**src/rtl/counter_irq_ctrl.sv**
```systemverilog
// Interrupt controller for the three counter channel outputs: synchronise, edge-detect, latch, mask, raise irq.
// Optional sticky overflow bits in STATUS[10:8] when COUNTER_IRQ_OVF_EN is defined.
module counter_irq_ctrl #(
   parameter int NUM_CH      = 3,
   parameter int SYNC_STAGES = 2
) (
   input  logic        clk,
   input  logic        reset,
   input  logic        counter0_out,
   input  logic        counter1_out,
   input  logic        counter2_out,
   input  logic [1:0]  bus_addr,
   input  logic        bus_we,
   input  logic        bus_re,
   input  logic [31:0] bus_wdata,
   output logic [31:0] bus_rdata,
   output logic        irq,
   output logic [1:0]  irq_id,
   input  logic        irq_ack
);

   // state  | meaning
   // IDLE   | no request outstanding, waiting for an enabled pending channel
   // ASSERT | irq high for irq_id until ack, mask-off or W1C
   // GAP    | one forced low cycle after an ack
   typedef enum logic [1:0] {IDLE, ASSERT, GAP} state_t;

   localparam logic [1:0] ADDR_STATUS = 2'd0;
   localparam logic [1:0] ADDR_MASK   = 2'd1;
   localparam logic [1:0] ADDR_EDGE   = 2'd2;
   localparam logic [1:0] ADDR_IRQID  = 2'd3;

   state_t                              state_q, state_d;
   logic [SYNC_STAGES-1:0][NUM_CH-1:0]  sync_q, sync_d;
   logic [NUM_CH-1:0]                   hist_q, hist_d;
   logic [NUM_CH-1:0]                   pending_q, pending_d;
   logic [NUM_CH-1:0]                   mask_q, mask_d;
   logic [NUM_CH-1:0]                   edge_q, edge_d;
   logic                                edge_blk_q, edge_blk_d;
   logic [31:0]                         rdata_q, rdata_d;
   logic                                irq_q, irq_d;
   logic [1:0]                          irq_id_q, irq_id_d;

   logic [NUM_CH-1:0] sync_out;
   logic [NUM_CH-1:0] evt;
   logic [NUM_CH-1:0] clr_w1c;
   logic [NUM_CH-1:0] clr_ack;
   logic [NUM_CH-1:0] enabled;
   logic [31:0]       status_rd;
   logic [31:0]       irqid_rd;
   logic              wr_status;
   logic              wdata_unused;

   function automatic logic [1:0] lowest_idx(input logic [NUM_CH-1:0] v);
      lowest_idx = 2'd0;
      for (int i = NUM_CH - 1; i >= 0; i--) begin
         if (v[i]) lowest_idx = 2'(i);
      end
   endfunction

   assign sync_out  = sync_q[SYNC_STAGES-1];
   assign wr_status = bus_we && (bus_addr == ADDR_STATUS);
   assign clr_w1c   = wr_status ? bus_wdata[NUM_CH-1:0] : '0;
   assign clr_ack   = (state_q == ASSERT && irq_ack) ? (NUM_CH'(1) << irq_id_q) : '0;
   assign enabled   = pending_q & mask_q;
   assign irqid_rd  = {|enabled, 29'd0, lowest_idx(enabled)};

   always_comb begin
      sync_d    = sync_q;
      sync_d[0] = {counter2_out, counter1_out, counter0_out};
      for (int i = 1; i < SYNC_STAGES; i++) begin
         sync_d[i] = sync_q[i-1];
      end
      hist_d = sync_out;
      // Compare is blanked for the cycle after an EDGE write so a polarity flip cannot fake an event.
      if (edge_blk_q) evt = '0;
      else            evt = (edge_q & sync_out & ~hist_q) | (~edge_q & ~sync_out & hist_q);
   end

   always_comb begin
      pending_d  = (pending_q & ~(clr_w1c | clr_ack)) | evt;
      mask_d     = mask_q;
      edge_d     = edge_q;
      edge_blk_d = 1'b0;
      if (bus_we && bus_addr == ADDR_MASK) mask_d = bus_wdata[NUM_CH-1:0];
      if (bus_we && bus_addr == ADDR_EDGE) begin
         edge_d     = bus_wdata[NUM_CH-1:0];
         edge_blk_d = 1'b1;
      end
   end

`ifdef COUNTER_IRQ_OVF_EN
   logic [NUM_CH-1:0] ovf_q, ovf_d;

   always_comb begin
      ovf_d = ovf_q;
      if (wr_status) ovf_d = ovf_d & ~bus_wdata[8 +: NUM_CH];
      ovf_d = ovf_d | (evt & pending_q & ~(clr_w1c | clr_ack));
   end

   always_ff @(posedge clk) begin
      if (!reset) ovf_q <= '0;
      else        ovf_q <= ovf_d;
   end

   assign status_rd    = 32'(pending_q) | (32'(ovf_q) << 8);
   assign wdata_unused = ^{bus_wdata[31:8+NUM_CH], bus_wdata[7:NUM_CH]};
`else
   assign status_rd    = 32'(pending_q);
   assign wdata_unused = ^bus_wdata[31:NUM_CH];
`endif

   always_comb begin
      rdata_d = rdata_q;
      if (bus_re) begin
         case (bus_addr)
            ADDR_STATUS: rdata_d = status_rd;
            ADDR_MASK:   rdata_d = 32'(mask_q);
            ADDR_EDGE:   rdata_d = 32'(edge_q);
            ADDR_IRQID:  rdata_d = irqid_rd;
            default:     rdata_d = '0;
         endcase
      end
   end

   always_comb begin
      state_d  = state_q;
      irq_id_d = irq_id_q;
      case (state_q)
         IDLE: begin
            if (|enabled) begin
               irq_id_d = lowest_idx(enabled);
               state_d  = ASSERT;
            end
         end
         ASSERT: begin
            if (irq_ack)                                         state_d = GAP;
            else if (!mask_d[irq_id_q] || clr_w1c[irq_id_q])     state_d = IDLE;
         end
         GAP:     state_d = IDLE;
         default: state_d = IDLE;
      endcase
      irq_d = (state_d == ASSERT);
   end

   always_ff @(posedge clk) begin
      if (!reset) begin
         state_q    <= IDLE;
         sync_q     <= '0;
         hist_q     <= '0;
         pending_q  <= '0;
         mask_q     <= '0;
         edge_q     <= '1;
         edge_blk_q <= 1'b0;
         rdata_q    <= '0;
         irq_q      <= 1'b0;
         irq_id_q   <= 2'd0;
      end else begin
         state_q    <= state_d;
         sync_q     <= sync_d;
         hist_q     <= hist_d;
         pending_q  <= pending_d;
         mask_q     <= mask_d;
         edge_q     <= edge_d;
         edge_blk_q <= edge_blk_d;
         rdata_q    <= rdata_d;
         irq_q      <= irq_d;
         irq_id_q   <= irq_id_d;
      end
   end

   assign bus_rdata = rdata_q;
   assign irq       = irq_q;
   assign irq_id    = irq_id_q;

endmodule

```
**config.mk**
```make
export PLATFORM = asap7
export DESIGN_NAME = counter_irq_ctrl
export DESIGN_NICKNAME = d
export VERILOG_FILES = /design/src/rtl/counter_irq_ctrl.sv
export SDC_FILE = /design/constraint.sdc
export NUM_CORES = 1
export LEC_CHECK = 0
export ABC_AREA = 0
export BUFFER_PORTS_ARGS = -buffer_cell BUFx2_ASAP7_75t_R
export CORE_MARGIN = 3
export CORE_UTILIZATION = 41
export CORNER = WC
export CTS_CLUSTER_SIZE = 14
export DETAILED_ROUTE_END_ITERATION = 8
export PLACE_DENSITY = 0.77
export SYNTH_ARGS = -nofsm -noshare
export SYNTH_HDL_FRONTEND = slang
export SYNTH_SLANG_ARGS = --single-unit
```
**constraint.sdc**
```tcl
# times in ps, capacitances in fF
create_clock -name clk -period 380 [get_ports clk]
set_input_delay 57 -clock clk [delete_from_list [all_inputs] [get_ports clk]]
set_output_delay 57 -clock clk [all_outputs]
set_load 5 [all_outputs]
```
==> results of run 1 <==
## report_power, final
part           total [mW]  switching, mW  leakage, nW  internal (mW)
Sequential         0.0709        0.00202         74.2         0.0688
Combinational      0.0258         0.0171          180        0.00852
Clock              0.0277         0.0193         3.77        0.00839
Total               0.124         0.0384          258         0.0857
## through the flow
stage | instances | setup slack (ps) | area, um2 | hold WS, ps | power, mW
after floorplan | 211 | 9.926 | 22.69 | 62.38 | 0.09852
after global placement | 246 | 45.21 | 22.96 | 72.06 | 0.09831
after detailed placement | 246 | 45.49 | 22.96 | 72.48 | 0.09849
after CTS | 254 | 20.39 | 23.55 | 21.57 | 0.1247
after global routing | 254 | 3.214 | 23.55 | 16.34 | 0.1287
final | 254 | 22.07 | 23.55 | 23.43 | 0.1243
## critical path, cell delays in order, from the launching register on
cell and delay (ps):
DFFHQNx1_ASAP7_75t_R 121, INVx1_ASAP7_75t_R 48, BUFx2_ASAP7_75t_R 55
## flip-flops by register name (all words and copies together), names as in the netlist
register / count
bus_rdata: 4
edge_q: 3
hist_d: 3
hist_q: 3
mask_q: 3
pending_q: 3
sync_d: 3
irq_id: 2
edge_blk_q: 1
irq: 1
state_q: 1
## cell families after synthesis
kind of cell | after synthesis
DFF | 27
and+or+nand+nor | 60
other | 1
buffers and inverters | 65
AOI/OAI and AO/OA | 31
## final cells by class
cell class                 instances  area, um2  share of cell area (%)
inverter                          27      1.239                   5.263
multi-input combinational         91      9.492                   40.31
tap                               50      1.458                   6.192
clock buffer                       4     0.2916                   1.238
timing repair buffer              27      1.968                   8.359
tie                               28      1.225                   5.201
sequential                        27      7.873                   33.44
## routing by layer
layer  up-vias  routed length, um  global-route usage [%]
M1         598                  -                       -
M2         750                170                   6.185
M3          97                194                   5.469
M4          30                 76                   2.605
M5           0                 31                   1.290
M6           0                  0                       0
M7           -                  0                       0
## synth_stat cells (2+ instances only)
cell type	instances
AND3x1_ASAP7_75t_R	11
AND2x2_ASAP7_75t_R	8
AOI211x1_ASAP7_75t_R	3
AND5x1_ASAP7_75t_R	2
AO21x1_ASAP7_75t_R	5
INVx1_ASAP7_75t_R	25
AO31x2_ASAP7_75t_R	2
OA211x2_ASAP7_75t_R	8
OR4x1_ASAP7_75t_R	4
OR2x2_ASAP7_75t_R	3
NAND2x1_ASAP7_75t_R	6
OA21x2_ASAP7_75t_R	8
BUFx2_ASAP7_75t_R	36
NOR2x1_ASAP7_75t_R	11
AND4x1_ASAP7_75t_R	10
OR3x1_ASAP7_75t_R	4
DFFHQNx1_ASAP7_75t_R	27
## worst max path at each step
| stage | cells past startpoint | slack [ps] | from | to |
|---|---|---|---|---|
| 2_1_floorplan | 6 | 10 | irq_id[1] | irq |
| 3_3_place_gp | 6 | 45 | bus_we | irq |
| 3_5_place_dp | 6 | 45 | bus_we | irq |
| 4_1_cts | 2 | 20 | irq_id[0] | irq_id[0] |
| 5_1_grt | 2 | 3 | irq_id[0] | irq_id[0] |
| 6_report | 2 | 22 | irq_id[0] | irq_id[0] |
## repair_timing
action,CTS,global route
gates resized for setup,0,0
endpoints found under the hold margin,4,0
hold buffers,4,0
==> metrics.json, run 1 <==
{
  "worst_tran_pin_value": {"value": 100.2, "unit": "ps"},
  "crit-reg2reg-launch": {"value": "mask_q[1]"},
  "timing.hold.worst.class": {"value": "in -> reg"},
  "grt.overflow.total": {"value": 0},
  "status": {"value": "finished clean"},
  "tritoncts_num_sinks": {"value": 27},
  "starting_density_of_the_core": {"value": 44.36, "unit": "%"},
  "netlist_top_cells_area": {"value": "DFFHQNx1_ASAP7_75t_R (37%), BUFx2_ASAP7_75t_R (12%), INVx1_ASAP7_75t_R (5.1%)"},
  "synth_area_per_cell": {"value": 0.1169, "unit": "um2"},
  "hpwl": {"value": 393.7, "unit": "um"},
  "timing_max_transition_violations_final": {"value": 0},
  "numPortBuffers": {"value": 19},
  "numCtsBuffers": {"value": 3},
  "synth_comb_area_leader": {"value": "simple AND/OR/NAND/NOR gates"},
  "yosysTopAreaCellShare": {"value": 36.61, "unit": "%"},
  "final_nets": {"value": 247},
  "source_of_the_worst_hold_timing_path": {"value": "counter0_out"},
  "synth.yosys.seq_area_share": {"value": 36.61, "unit": "%"},
  "cts-root-to-sink-buffers": {"value": 2},
  "hold_depth": {"value": 3},
  "fill_cell_total_of_the_finished_layout": {"value": 272},
  "drt-vias-per-instance": {"value": 5.807},
  "fp.coreArea": {"value": 48.48, "unit": "um2"},
  "finalSetupViolCount": {"value": 0},
  "layout.core_utilization": {"value": 48.57, "unit": "%"},
  "synth_xor_xnor_area_share": {"value": 0, "unit": "%"},
  "netlist-cell-type-count": {"value": 28},
  "worst-r2r-setup-slack": {"value": 64, "unit": "ps"},
  "synth_top_area_cell": {"value": "DFFHQNx1_ASAP7_75t_R"},
  "dieWidth": {"value": 13.24, "unit": "um"},
  "report.final.hold_viol_count": {"value": 0},
  "fin_crit": {"value": 357.9, "unit": "ps"},
  "drt.antenna.violating_nets": {"value": 0},
  "synth_cells": {"value": 184},
  "ir_drop": {"value": 1487, "unit": "uV"},
  "synth_adder_area_share": {"value": 0, "unit": "%"},
  "routabilityCongestion": {"value": 0.4980},
  "worst-setup-path-type": {"value": "reg -> out"},
  "share_of_flip_flops_with_an_asynchronous_set_or_reset": {"value": 0, "unit": "%"},
  "tritoncts_clock_tree": {"value": "done"},
  "yosysWarnings": {"value": 1},
  "vias_in_the_first_global_route": {"value": 1387},
  "clkTransAtPathRegs": {"value": 69, "unit": "ps"},
  "cts-root-buf": {"value": "BUFx2_ASAP7_75t_R"},
  "finClkSkew": {"value": 7.894, "unit": "ps"},
  "grt_setup_unrepaired": {"value": "no"},
  "critPathMaxFanout": {"value": 6},
  "clk-insertion-delay-late": {"value": 76, "unit": "ps"},
  "synth_compound_area_share": {"value": 18.17, "unit": "%"},
  "flow.area_growth_from_synthesis": {"value": 9.489, "unit": "%"},
  "post-cts-setup-buffer-count": {"value": 0},
  "htree_levels": {"value": 1},
  "drv_cap": {"value": 0},
  "synthesized_area_fraction_occupied_by_and_or_nand_nor_cells": {"value": 25.97, "unit": "%"},
  "maxSlewHeadroom": {"value": 68.68, "unit": "%"},
  "cellLeakagePower": {"value": 257.6, "unit": "nW"},
  "mostFrequentLayoutCell": {"value": "BUFx2_ASAP7_75t_R"},
  "critical_path_required": {"value": 323, "unit": "ps"},
  "whs_endpoint": {"value": "sync_d[3]"},
  "start_kind": {"value": "register"},
  "crit_arrival": {"value": 301, "unit": "ps"},
  "grtUsageTotal": {"value": 3.148, "unit": "%"},
  "layout_common_cells": {"value": "BUFx2_ASAP7_75t_R (31), TIELOx1_ASAP7_75t_R (28), DFFHQNx1_ASAP7_75t_R (27)"},
  "design.portCount": {"value": 77},
  "setup.worst_path.end_class": {"value": "output port"},
  "first_pass_iters": {"value": 2},
  "insertedDiodeCount": {"value": 0},
  "ys.flop_type": {"value": "DFFHQNx1_ASAP7_75t_R"},
  "layout_worst_path_cycle_share": {"value": 94.19, "unit": "%"},
  "grt_first_pass_wirelength": {"value": 713, "unit": "um"},
  "ys_seq_elements": {"value": 27},
  "grt_start_max_net_pins": {"value": 20},
  "drt-initial-drc-count": {"value": 42},
  "worst_r2r_path_cells": {"value": 4},
  "drt_drc_violations_left": {"value": 0},
  "avgRoutedWirePerCell": {"value": 1.862, "unit": "um"},
  "power_density": {"value": 5281, "unit": "mW/mm2"},
  "fp.dieH": {"value": 13.24, "unit": "um"},
  "syn-cell-area": {"value": 21.51, "unit": "um2"},
  "fmax": {"value": 2794, "unit": "MHz"},
  "timing.rr.end": {"value": "irq"},
  "placementRows": {"value": 25},
  "vias": {"value": 1475},
  "dieArea": {"value": 175.4, "unit": "um2"},
  "finalWirelength": {"value": 473, "unit": "um"},
  "drive_gt1_share": {"value": 30.88, "unit": "%"},
  "final.setup.tns": {"value": 0, "unit": "ps"}
}
Power figures use the tool's default switching activity.
==> inputs of run 2 (changes only) <==
Settings changed: ABC_AREA 0 to 1, PLACE_DENSITY 0.77 to not set, PLACE_DENSITY_LB_ADDON set to 0.15.
==> run 2 against run 1 <==
Effect of this change:
- die area up 2.4%
- final cell count up 0.39%
- synthesized area up 4.3%
- synthesized cell count unchanged
- combinational power up 5%
- non-clock buffer count down 5
- worst hold slack worse by 9.9 ps
- highest routed layer unchanged
==> metrics.json, run 2 <==
{
  "starting_density_of_the_core": {"value": 43.52, "unit": "%"},
  "cts-root-buf": {"value": "BUFx2_ASAP7_75t_R"},
  "synth_most_common_cell": {"value": "BUFx2_ASAP7_75t_R"},
  "final.setup.tns": {"value": 0, "unit": "ps"},
  "hold_buffers": {"value": 3},
  "tritoncts_num_sinks": {"value": 27},
  "cts_resized": {"value": 0},
  "crit_path_cell_trace": {"value": "INVx2 > BUFx2"},
  "fp.dieH": {"value": 13.40, "unit": "um"},
  "share_of_flip_flops_with_an_asynchronous_set_or_reset": {"value": 0, "unit": "%"},
  "routabilityCongestion": {"value": 0.5030},
  "drv_cap": {"value": 0},
  "numCtsBuffers": {"value": 3},
  "timing.critical_path.slowest_stage_cell": {"value": "DFFHQNx1_ASAP7_75t_R"},
  "crit-reg2reg-launch": {"value": "irq_id[0]"},
  "start_kind": {"value": "register"},
  "insertedDiodeCount": {"value": 0},
  "ys_seq_elements": {"value": 27},
  "ys.flop_type": {"value": "DFFHQNx1_ASAP7_75t_R"},
  "post-cts-setup-buffer-count": {"value": 0},
  "avgRoutedWirePerCell": {"value": 1.839, "unit": "um"},
  "yosysWarnings": {"value": 1},
  "worst-setup-path-type": {"value": "reg -> out"},
  "status": {"value": "finished clean"},
  "netlist-cell-type-count": {"value": 31},
  "grt_setup_unrepaired": {"value": "no"},
  "dieArea": {"value": 179.5, "unit": "um2"},
  "fp.coreArea": {"value": 51.55, "unit": "um2"},
  "layout_common_cells": {"value": "TIELOx1_ASAP7_75t_R (28), DFFHQNx1_ASAP7_75t_R (27), BUFx2_ASAP7_75t_R (25)"},
  "critPathMaxFanout": {"value": 4},
  "power_density": {"value": 6008, "unit": "mW/mm2"},
  "design.portCount": {"value": 77},
  "vias": {"value": 1387},
  "worst-r2r-setup-slack": {"value": 60, "unit": "ps"},
  "final_nets": {"value": 246},
  "grt.overflow.total": {"value": 0},
  "drt-initial-drc-count": {"value": 13},
  "first_pass_iters": {"value": 3},
  "timing.critical_path.from": {"value": "irq_id[1]"},
  "synth.yosys.seq_area_share": {"value": 35.09, "unit": "%"},
  "finClkSkew": {"value": 9.376, "unit": "ps"},
  "clk-insertion-delay-late": {"value": 80, "unit": "ps"},
  "crit_arrival": {"value": 286, "unit": "ps"},
  "fin_crit": {"value": 343.3, "unit": "ps"},
  "drt_drc_violations_left": {"value": 0},
  "drt-vias-per-instance": {"value": 5.439},
  "grtUsageTotal": {"value": 3.102, "unit": "%"},
  "finalWirelength": {"value": 469, "unit": "um"},
  "report.final.hold_viol_count": {"value": 0},
  "final-instance-count-excl-fill": {"value": 255},
  "timing.critical_path.slowest_cell_delay": {"value": 126, "unit": "ps"},
  "setup.worst_path.end_class": {"value": "output port"},
  "tritoncts_clock_tree": {"value": "done"},
  "cellLeakagePower": {"value": 272.8, "unit": "nW"},
  "drive_gt1_share": {"value": 29.56, "unit": "%"},
  "worst_tran_pin_value": {"value": 145.0, "unit": "ps"},
  "placementRows": {"value": 26},
  "syn-cell-area": {"value": 22.44, "unit": "um2"},
  "fmax": {"value": 2913, "unit": "MHz"},
  "mostFrequentLayoutCell": {"value": "TIELOx1_ASAP7_75t_R"},
  "maxSlewHeadroom": {"value": 54.70, "unit": "%"},
  "vias_in_the_first_global_route": {"value": 1340},
  "ir_drop": {"value": 1940, "unit": "uV"},
  "synth_top_area_cell": {"value": "DFFHQNx1_ASAP7_75t_R"},
  "placed_cells": {"value": 248},
  "timing.hold.worst.class": {"value": "in -> reg"},
  "grt_first_pass_wirelength": {"value": 703, "unit": "um"},
  "timing_max_transition_violations_final": {"value": 0},
  "dieWidth": {"value": 13.40, "unit": "um"},
  "synth_cells": {"value": 184},
  "hpwl": {"value": 401.6, "unit": "um"},
  "drt.antenna.violating_nets": {"value": 0},
  "layout_worst_path_cycle_share": {"value": 90.35, "unit": "%"},
  "flow.area_growth_from_synthesis": {"value": 9.290, "unit": "%"},
  "finalSetupViolCount": {"value": 0},
  "netlist_top_cells_area": {"value": "DFFHQNx1_ASAP7_75t_R (35%), BUFx2_ASAP7_75t_R (9.4%), AOI21x1_ASAP7_75t_R (6.2%)"},
  "numPortBuffers": {"value": 19},
  "htree_levels": {"value": 1},
  "critical_path_required": {"value": 323, "unit": "ps"},
  "p_total": {"value": 0.1473, "unit": "mW"},
  "source_of_the_worst_hold_timing_path": {"value": "reset"},
  "yosysTopAreaCellShare": {"value": 35.09, "unit": "%"},
  "post_synth_most_frequent_cells": {"value": "BUFx2_ASAP7_75t_R (29), DFFHQNx1_ASAP7_75t_R (27), INVx1_ASAP7_75t_R (18)"},
  "synth_area_per_cell": {"value": 0.1220, "unit": "um2"},
  "clkTransAtPathRegs": {"value": 78, "unit": "ps"},
  "cts-root-to-sink-buffers": {"value": 2},
  "grt_start_max_net_pins": {"value": 19},
  "largest_register_ffs": {"value": 4}
}
## run 2: cell count changes after synthesis, moves of 4 or more
cell and change:
AND2x2_ASAP7_75t_R +4, AND4x1_ASAP7_75t_R -10, AOI21x1_ASAP7_75t_R +12, BUFx2_ASAP7_75t_R -7
INVx1_ASAP7_75t_R -7, NAND3x1_ASAP7_75t_R +6, OA211x2_ASAP7_75t_R -8, OAI21x1_ASAP7_75t_R +5
OR3x1_ASAP7_75t_R +7, OR4x1_ASAP7_75t_R -4
## run 2: logic make-up (layout without fill, tap and decap cells)
logic type / count (synthesis) / in the layout / synth area share [%]
other cells: 1 / 28 / 0.1949
flops: 27 / 27 / 35.09
simple gates: 63 / 63 / 27.75
compound gates: 36 / 36 / 18.78
buf+inv: 57 / 49 / 18.19
## run 2: final timing paths
path	end	cells after the start
worst min register to register	hist_d[0]	1
worst max register to register	pending_q[1]	6
worst max-delay path	irq_id[1]	2
worst min-delay path	irq_id[1]	3
## run 2: stage by stage
stage | instance area [um2] | util [%] | worst slack, ps | hold WS [ps]
3_5_place_dp | 23.65 | 45.87 | 60.55 | 72.19
4_1_cts | 24.52 | 47.57 | 35.95 | 16.40
3_3_place_gp | 23.65 | 45.87 | 58.99 | 71.85
2_1_floorplan | 23.62 | - | 72.86 | 66.63
5_1_grt | 24.52 | 47.57 | 24.38 | 11.74
6_report | 24.52 | 47.57 | 36.68 | 13.55
## run 2: critical path, delay by kind of cell, from the launching register on
kind	cells	cell delay, ps
buffers and inverters	2	79
DFF	1	126
## run 2: layout make-up
class                      instances  area [um2]
multi-input combinational         99       10.44
tap                               52       1.516
fill                             296       27.03
tie                               28       1.225
sequential                        27       7.873
inverter                          23       1.210
timing repair buffer              22       1.604
clock buffer                       4      0.6561
## run 2: power by group
part / switching [mW] / internal, mW
Combinational: 0.0187 / 0.00818
Clock: 0.0214 / 0.0272
Sequential: 0.00250 / 0.0691
Total: 0.0426 / 0.104
## run 2: per-layer routing
layer  GRT usage, %  wire length [um]  up-vias
M6                0                 0        0
M5            1.680                43        0
M3            5.326               191       68
M7                0                 0        -
M4            2.096                59       27
M1                -                 -      580
M2            6.207               174      712
